## src/rtl/seq_add_ctrl.sv

```systemverilog
// Wide add/subtract sequencer that reuses one external 8-bit adder, one byte per clock,
// LSB first. It chains the carry between bytes and assembles the result in sum.
module seq_add_ctrl #(
  parameter int NBYTES = 4
) (
  input  logic                clk,
  input  logic                rst,
  input  logic                start,
  input  logic                sub,
  input  logic [8*NBYTES-1:0] a,
  input  logic [8*NBYTES-1:0] b,
  input  logic                cin,
  output logic                busy,
  output logic                done,
  output logic [8*NBYTES-1:0] sum,
  output logic                cout,
  output logic [7:0]          add_x,
  output logic [7:0]          add_y,
  output logic                add_cin,
  input  logic [7:0]          add_s,
  input  logic                add_cout
);

  localparam int W  = 8 * NBYTES;
  localparam int IW = $clog2(NBYTES);

  typedef enum logic [1:0] {IDLE, RUN, DONE} state_t;

  state_t          state_reg, state_next;
  logic [IW-1:0]   idx_reg, idx_next;
  logic            carry_reg, carry_next;
  logic [W-1:0]    a_lat_reg, a_lat_next;
  logic [W-1:0]    b_lat_reg, b_lat_next;
  logic            sub_lat_reg, sub_lat_next;
  logic [W-1:0]    sum_reg, sum_next;
  logic            cout_reg, cout_next;

  logic [7:0]        a_bytes [NBYTES];
  logic [7:0]        b_bytes [NBYTES];
  logic [NBYTES-1:0] byte_we;
  logic [W-1:0]      sum_upd;
  logic              last_byte;

  // Byte views of the latched operands and the progressive write-back of the result.
  generate
    for (genvar gi = 0; gi < NBYTES; gi++) begin : g_byte
      assign a_bytes[gi]          = a_lat_reg[8*gi +: 8];
      assign b_bytes[gi]          = b_lat_reg[8*gi +: 8];
      assign byte_we[gi]          = (state_reg == RUN) && (idx_reg == IW'(gi));
      assign sum_upd[8*gi +: 8]   = byte_we[gi] ? add_s : sum_reg[8*gi +: 8];
    end
  endgenerate

  assign last_byte = (idx_reg == IW'(NBYTES - 1));

  always_comb begin
    state_next   = state_reg;
    idx_next     = idx_reg;
    carry_next   = carry_reg;
    a_lat_next   = a_lat_reg;
    b_lat_next   = b_lat_reg;
    sub_lat_next = sub_lat_reg;
    sum_next     = sum_reg;
    cout_next    = cout_reg;
    busy         = 1'b0;
    done         = 1'b0;
    add_x        = 8'd0;
    add_y        = 8'd0;
    add_cin      = 1'b0;

    case (state_reg)
      IDLE: begin
        if (start) begin
          a_lat_next   = a;
          b_lat_next   = b;
          sub_lat_next = sub;
          // Subtract is a + ~b + 1, so a borrow-in of 1 becomes a carry-in of 0.
          carry_next   = sub ? ~cin : cin;
          idx_next     = '0;
          state_next   = RUN;
        end
      end
      RUN: begin
        busy       = 1'b1;
        add_x      = a_bytes[idx_reg];
        add_y      = sub_lat_reg ? ~b_bytes[idx_reg] : b_bytes[idx_reg];
        add_cin    = carry_reg;
        sum_next   = sum_upd;
        carry_next = add_cout;
        idx_next   = idx_reg + IW'(1);
        if (last_byte) begin
          cout_next  = add_cout;
          state_next = DONE;
        end
      end
      DONE: begin
        done       = 1'b1;
        state_next = IDLE;
      end
      default: state_next = IDLE;
    endcase
  end

  always_ff @(posedge clk) begin
    if (rst) begin
      state_reg   <= IDLE;
      idx_reg     <= '0;
      carry_reg   <= 1'b0;
      a_lat_reg   <= '0;
      b_lat_reg   <= '0;
      sub_lat_reg <= 1'b0;
      sum_reg     <= '0;
      cout_reg    <= 1'b0;
    end else begin
      state_reg   <= state_next;
      idx_reg     <= idx_next;
      carry_reg   <= carry_next;
      a_lat_reg   <= a_lat_next;
      b_lat_reg   <= b_lat_next;
      sub_lat_reg <= sub_lat_next;
      sum_reg     <= sum_next;
      cout_reg    <= cout_next;
    end
  end

  assign sum  = sum_reg;
  assign cout = cout_reg;

endmodule

```

## config.mk

```make
export PLATFORM = ihp-sg13g2
export DESIGN_NAME = seq_add_ctrl
export DESIGN_NICKNAME = d
export VERILOG_FILES = /design/src/rtl/seq_add_ctrl.sv
export SDC_FILE = /design/constraint.sdc
export NUM_CORES = 1
export LEC_CHECK = 0
export BUFFER_PORTS_ARGS = -buffer_cell sg13g2_buf_2
export CAP_MARGIN = 40
export CORE_MARGIN = 20
export CORE_UTILIZATION = 56
export CTS_BUF_LIST = sg13g2_buf_4 sg13g2_buf_8
export DETAILED_ROUTE_END_ITERATION = 12
export GPL_ROUTABILITY_DRIVEN = 0
export GPL_TIMING_DRIVEN = 0
export PLACE_DENSITY_LB_ADDON = 0.08
export SETUP_SLACK_MARGIN = 0.3
export SLEW_MARGIN = 20
export SYNTH_ARGS = -nofsm -noshare
export SYNTH_HDL_FRONTEND = slang
export SYNTH_SLANG_ARGS = --single-unit
```

## constraint.sdc

```tcl
create_clock -name clk -period 0.96 [get_ports clk]
set_input_delay 0.096 -clock clk [delete_from_list [all_inputs] [get_ports clk]]
set_output_delay 0.096 -clock clk [all_outputs]
set_load 0.02 [all_outputs]
```

==> flow_summary.json, run 1 <==
{
  "worst_slew_pin_slew_ns": 0.316,
  "antenna_left": 0,
  "drc": 0,
  "slowest_delay_ns": 0.19,
  "antenna_found_initial": 0,
  "whs_endpoint": "sum[24]$_SDFFE_PP0P_",
  "period_share_pct": 160,
  "syn2layout_area_growth_pct": 66.1,
  "fp.coreArea_mm2": 0.0171,
  "synth_compound_area_share_pct": 15.6,
  "power_uw": 10900,
  "fmax_ghz": 0.653,
  "crit_type": "register to register",
  "yosysUniqueCellTypes": 27,
  "most-common-layout-cells": "103 x buf_2, 103 x tiehi, 97 x buf_8, 84 x o21ai_1, 83 x nand3_1",
  "io_pins": 130,
  "leakagePower_uw": 0.287,
  "setup_viol": 120,
  "status": "finished with violations",
  "fillers": 207,
  "grt_overflow_total": 0,
  "skew_ns": 0.0166,
  "syn_area_per_cell_um2": 18.9,
  "crit_path_start_kind": "register",
  "cellPowerDensity_mw_per_mm2": 661,
  "cp_common_cell": "buf_8",
  "rr_startpoint": "state_reg[0]$_SDFFE_PP0P_",
  "numCtsBuffers": 17,
  "final_nets": 1040,
  "cp_cell_sequence": "buf_8, buf_16, buf_1, buf_16, buf_2, nor2_2, buf_8, buf_8, buf_8, buf_4, nand3_1, a21oi_2",
  "fin_hold_ws_ns": 0.0826,
  "hold_viol": 0,
  "wl_per_cell_um": 41.9,
  "routed_via_density": 7.13,
  "slowest_stage": "dfrbpq_1",
  "dp_slack_ns": -0.832,
  "cp_top_family": "buffers and inverters",
  "netlist_area_mm2": 0.00996,
  "dr.pass1.iters": 5,
  "gr-usage-all-layers_pct": 14.2,
  "min_path_cells": 3,
  "synth_comb_area_leader": "compound AO/OA/AOI/OAI gates",
  "fin_ws_ns": -0.572,
  "setup-tns-final_ns": -48.05,
  "critPathBufInv": 9,
  "grt_max_degree": 17,
  "num_rows": 34,
  "worst_ir_drop_vdd_uv": 7170,
  "max_slew_margin_pct": 87.4,
  "ys_warn_count": 1,
  "crit_fanout": 8,
  "cts_root_buf": "buf_4",
  "synthXorXnorAreaFrac_pct": 1.31,
  "drt_iter0_drc": 831,
  "drive_gt1_share_pct": 32.8,
  "failed_checks": "max-fanout violations, negative setup slack",
  "end_kind": "register",
  "drt_wl_total_um": 40600,
  "synthCells": 526,
  "multi_input_area_mm2": 0.00398,
  "synth.area.mux_share_pct": 9.04,
  "fin_util_pct": 96.8,
  "cts_max_path_buffers": 2,
  "ff2ff_setup_slack_ns": -0.57,
  "tritoncts": "built",
  "synth-seq-cells": 103,
  "dp_hpwl_um": 18400,
  "ff_latch_area_mm2": 0.00511,
  "clk_pin_slew_worst_paths_ns": 0.04,
  "ys_seq_area_share_pct": 50.7,
  "dieArea_mm2": 0.0300,
  "clock_latency_ns": 0.36,
  "grt_pass1_wl_um": 47400,
  "crit_required_ns": 1.17,
  "die_x_um": 173,
  "r2r_cells": 12,
  "vias": 6906,
  "port_buffers": 127,
  "cts_max_level": 4,
  "drv_fanout": 1,
  "cts.sinks": 103,
  "die_h_um": 173,
  "rsz0062_at_grt": "true",
  "hold_path.class": "input pin to register",
  "yosys.area_share.simple_pct": 12.8,
  "min_from": "rst",
  "initial_core_util_pct": 58.3,
  "reg2reg_to": "b_lat_reg[5]$_SDFFE_PP0P_",
  "cap_violations": 0,
  "n_antenna_cell": 0,
  "post-route-min-period_ns": 1.53,
  "well_tap_count": 0,
  "grt_pass1_vias": 6002,
  "arrival_ns": 1.74,
  "final_max_slew_viol_count": 0
}
-- tightest hold or removal path, stage by stage --
cell	delay (ns)
buf_1	0.11
buf_1	0.15
a21oi_1	0.05
-- Yosys cell counts --
library cell,instances,area (µm²)
tiehi,1,7.26
or2_1,2,18.1
nand2b_1,2,18.1
buf_4,15,218
a22oi_1,2,21.7
o21ai_1,84,762
a21oi_1,85,771
inv_1,2,10.9
nor3_1,2,18.1
nor2_1,13,94.3
nor4_1,2,21.8
xor2_1,1,14.5
buf_16,5,227
mux2_1,16,290
buf_8,14,330
buf_2,15,136
nor2_2,1,10.9
xnor2_1,8,116
mux4_1,16,610
nor2b_1,26,236
inv_4,1,10.9
inv_2,1,7.26
nand3_1,83,753
nand2_1,2,14.5
buf_1,14,102
dfrbpq_1,103,5050
and2_1,10,90.7
-- cells by family (layout without fill, tap and decap cells) --
kind of cell / count (synthesis) / in the layout
AOI/OAI and AO/OA: 171 / 171
and+or+nand+nor: 143 / 143
DFF: 103 / 103
buffers and inverters: 67 / 408
muxes: 32 / 32
xor gates and xnor gates: 9 / 9
other: 1 / 103
-- through the flow --
step           std cells  instance area, µm²
2_1_floorplan        628               10900
3_3_place_gp         755               12100
3_5_place_dp         810               12500
4_1_cts              946               15800
5_1_grt              969               16500
6_report             969               16500
-- final cells by class --
cell class              count  share of cell area, %
repair buffers            315                   30.2
tie cells                 103                   4.52
multi-input cells         355                   24.1
inverters                   4                  0.219
plain buffers              63                   7.45
clock inverters             9                  0.296
flip-flops and latches    103                   30.9
clock buffers              17                   2.37
-- worst max path at each step --
stage                                      endpoint                      start  slack, ns  depth (start not counted)
after floorplan                            add_y[0]    idx_reg[0]$_SDFFE_PP0P_        0.1                          5
after global placement                     add_x[1]    idx_reg[0]$_SDFFE_PP0P_      0.003                          5
after detailed placement                   add_x[1]  state_reg[0]$_SDFFE_PP0P_      -0.83                         12
after CTS                                  add_x[1]  state_reg[0]$_SDFFE_PP0P_      -0.52                         12
after global routing                       add_x[1]  state_reg[1]$_SDFFE_PP0P_      -0.59                         11
final                     b_lat_reg[5]$_SDFFE_PP0P_  state_reg[0]$_SDFFE_PP0P_      -0.57                         12
-- power by group --
group	switching [µW]	total (µW)	internal, µW
combinational	930	2170	1240
clock	1310	2600	1290
sequential	110	6160	6050
total	2350	10900	8580
-- routing by layer --
| layer | routed length, µm | track usage, % | part of all wire [%] | vias to the layer above |
|---|---|---|---|---|
| Metal1 | - | - | - | 2754 |
| Metal2 | 19400 | 38.5 | 48 | 3363 |
| Metal3 | 14600 | 18.1 | 36 | 760 |
| Metal4 | 6440 | 3.05 | 16 | 29 |
| Metal5 | 166 | 0 | 0.41 | - |
-- repair_timing --
action                                  CTS  global route
endpoints found under the setup margin  155           155
hold buffers                             78             1
endpoints found under the hold margin    84             1
setup buffers                            32            22
gates resized for setup                 166            74
pin swaps                                39            56
Power figures use the tool's default switching activity.
==> inputs of run 2 (changes only) <==
CORE_UTILIZATION = 51   (was 56)
clock period = 1.36 ns   (was 0.96 ns; I/O delays follow)
==> run 2 against run 1 <==
- the run still ends with max-fanout violations, negative setup slack unresolved
- via count is 21% lower
- critical path depth up 4
- clock power down 34%
- critical endpoint is now carry_reg$_SDFFE_PP0P_
- highest routed layer unchanged
==> flow_summary.json, run 2 (synthesis gave the netlist of run 1 again) <==
{
  "status": "finished with violations",
  "failed_checks": "max-fanout violations, negative setup slack",
  "clkPwrFrac_pct": 23.2,
  "fin_util_pct": 78.8,
  "crit_type": "register to register",
  "die_h_um": 180,
  "seq_power_share_pct": 58.5,
  "fillers": 707,
  "hold_buffers": 0,
  "post-route-min-period_ns": 1.50,
  "syn2layout_area_growth_pct": 49.9,
  "tritoncts": "built",
  "hold_path.class": "input pin to register",
  "end_kind": "register",
  "drive_gt1_share_pct": 30.2,
  "clk_pin_slew_worst_paths_ns": 0.03,
  "die_x_um": 180,
  "crit_path_start_kind": "register",
  "crit_fanout": 3,
  "skew_ns": 0.00528,
  "p_int_uw": 6000,
  "arrival_ns": 1.60,
  "grt_pass1_vias": 5245,
  "min_from": "b[14]",
  "dr.pass1.iters": 5,
  "cp_common_cell": "buf_1",
  "whs_endpoint": "b_lat_reg[14]$_SDFFE_PP0P_",
  "antenna_found_initial": 0,
  "max_slew_margin_pct": 89.6,
  "ff_latch_area_mm2": 0.00505,
  "cts_root_buf": "buf_8",
  "initial_core_util_pct": 52.6,
  "ff2ff_setup_slack_ns": -0.14,
  "drt_wl_total_um": 28500,
  "routed_via_density": 6.16,
  "crit_required_ns": 1.46,
  "wl_per_cell_um": 32.3,
  "fin_hold_ws_ns": 0.0818,
  "setup_viol": 37,
  "n_antenna_cell": 0,
  "grt_overflow_total": 0,
  "rsz0062_at_grt": "true",
  "worst_ir_drop_vdd_uv": 6690,
  "clock_latency_ns": 0.24,
  "switching_share_pct": 18.9,
  "hold_viol": 0,
  "most-common-layout-cells": "135 x buf_2, 103 x dfrbpq_1, 103 x tiehi, 84 x o21ai_1, 83 x nand3_1",
  "grt_pass1_wl_um": 38000,
  "power_frac_comb_pct": 18.3,
  "grt_max_degree": 17,
  "antenna_left": 0,
  "io_pins": 130,
  "cellPowerDensity_mw_per_mm2": 496,
  "port_buffers": 127,
  "period_share_pct": 110,
  "num_rows": 36,
  "dieArea_mm2": 0.0323,
  "gr-usage-all-layers_pct": 10.6,
  "drv_fanout": 1,
  "min_path_cells": 3,
  "dp_hpwl_um": 19400,
  "rr_startpoint": "state_reg[0]$_SDFFE_PP0P_",
  "well_tap_count": 0,
  "cts_max_path_buffers": 2,
  "fin_ws_ns": -0.142,
  "leakagePower_uw": 0.413,
  "slowest_delay_ns": 0.19,
  "multi_input_area_mm2": 0.00393,
  "cp_cell_sequence": "buf_8, buf_16, buf_16, buf_8, buf_1, buf_1, buf_1, buf_1, buf_1, buf_1, buf_1, buf_1, buf_1, or2_1, a21oi_2, nor4_2",
  "slowest_stage": "dfrbpq_1",
  "numCtsBuffers": 17,
  "cts.sinks": 103,
  "final_max_slew_viol_count": 0,
  "drt_iter0_drc": 371,
  "reg2reg_to": "carry_reg$_SDFFE_PP0P_",
  "cap_violations": 0,
  "drc": 0,
  "fmax_ghz": 0.666,
  "r2r_cells": 16,
  "final_nets": 952,
  "power.switching_uw": 1400,
  "cts_max_level": 4,
  "vias": 5431,
  "final_common_cell": "buf_2",
  "worst_slew_pin_slew_ns": 0.262,
  "fp.coreArea_mm2": 0.0189
}
-- run 2: power groups by stage --
stage	Clock, µW	Combinational (µW)	Sequential, µW
after floorplan	0	540	4350
after global placement	0	761	4360
after detailed placement	0	829	4370
after CTS	1720	1050	4320
after global routing	1840	1420	4330
final	1720	1350	4330
-- run 2: cell type report --
cell class	count	share of cell area (%)
flip-flops and latches	103	33.8
multi-input cells	355	26.4
repair buffers	227	23.3
plain buffers	63	8.25
tie cells	103	5.01
clock buffers	17	2.69
clock inverters	9	0.328
inverters	4	0.243
-- run 2: routing by layer --
metal | vias up | track usage (%) | wire [µm]
Metal1 | 2580 | - | -
Metal2 | 2549 | 27.7 | 14800
Metal3 | 291 | 15.9 | 11500
Metal4 | 11 | 0.326 | 2130
Metal5 | - | 0 | 46
-- run 2: worst max-delay path by stage --
stage	start	to	slack [ns]
floorplan	idx_reg[0]$_SDFFE_PP0P_	add_y[0]	0.40
global placement	idx_reg[0]$_SDFFE_PP0P_	add_y[7]	0.29
detailed placement	state_reg[0]$_SDFFE_PP0P_	add_cin	-0.46
CTS	state_reg[0]$_SDFFE_PP0P_	add_cin	-0.07
global route	state_reg[0]$_SDFFE_PP0P_	carry_reg$_SDFFE_PP0P_	-0.19
finish	state_reg[0]$_SDFFE_PP0P_	carry_reg$_SDFFE_PP0P_	-0.14
-- run 2: critical path, delay by kind of cell (launching register included) --
family	cells	cell delay, ns
AOI/OAI and AO/OA	1	0.07
and+or+nand+nor	2	0.21
DFF	1	0.19
buffers and inverters	13	0.89
-- run 2: timing repair --
item	CTS	global route
gates cloned	0	0
setup endpoints to repair	110	113
hold endpoints to repair	0	0
resized for setup	97	89
setup buffers	32	13
pin swaps	81	57
-- run 2: through the flow --
step,power [µW],setup TNS [ns],worst slack [ns],cells,area (µm²)
6_report,7400,-1.41,-0.142,881,14900
5_1_grt,7590,-4.91,-0.190,881,14900
4_1_cts,7100,-0.887,-0.0662,868,13800
3_5_place_dp,5190,-16.80,-0.462,810,12200
3_3_place_gp,5120,0,0.290,755,11800
2_1_floorplan,4890,0,0.401,628,10700
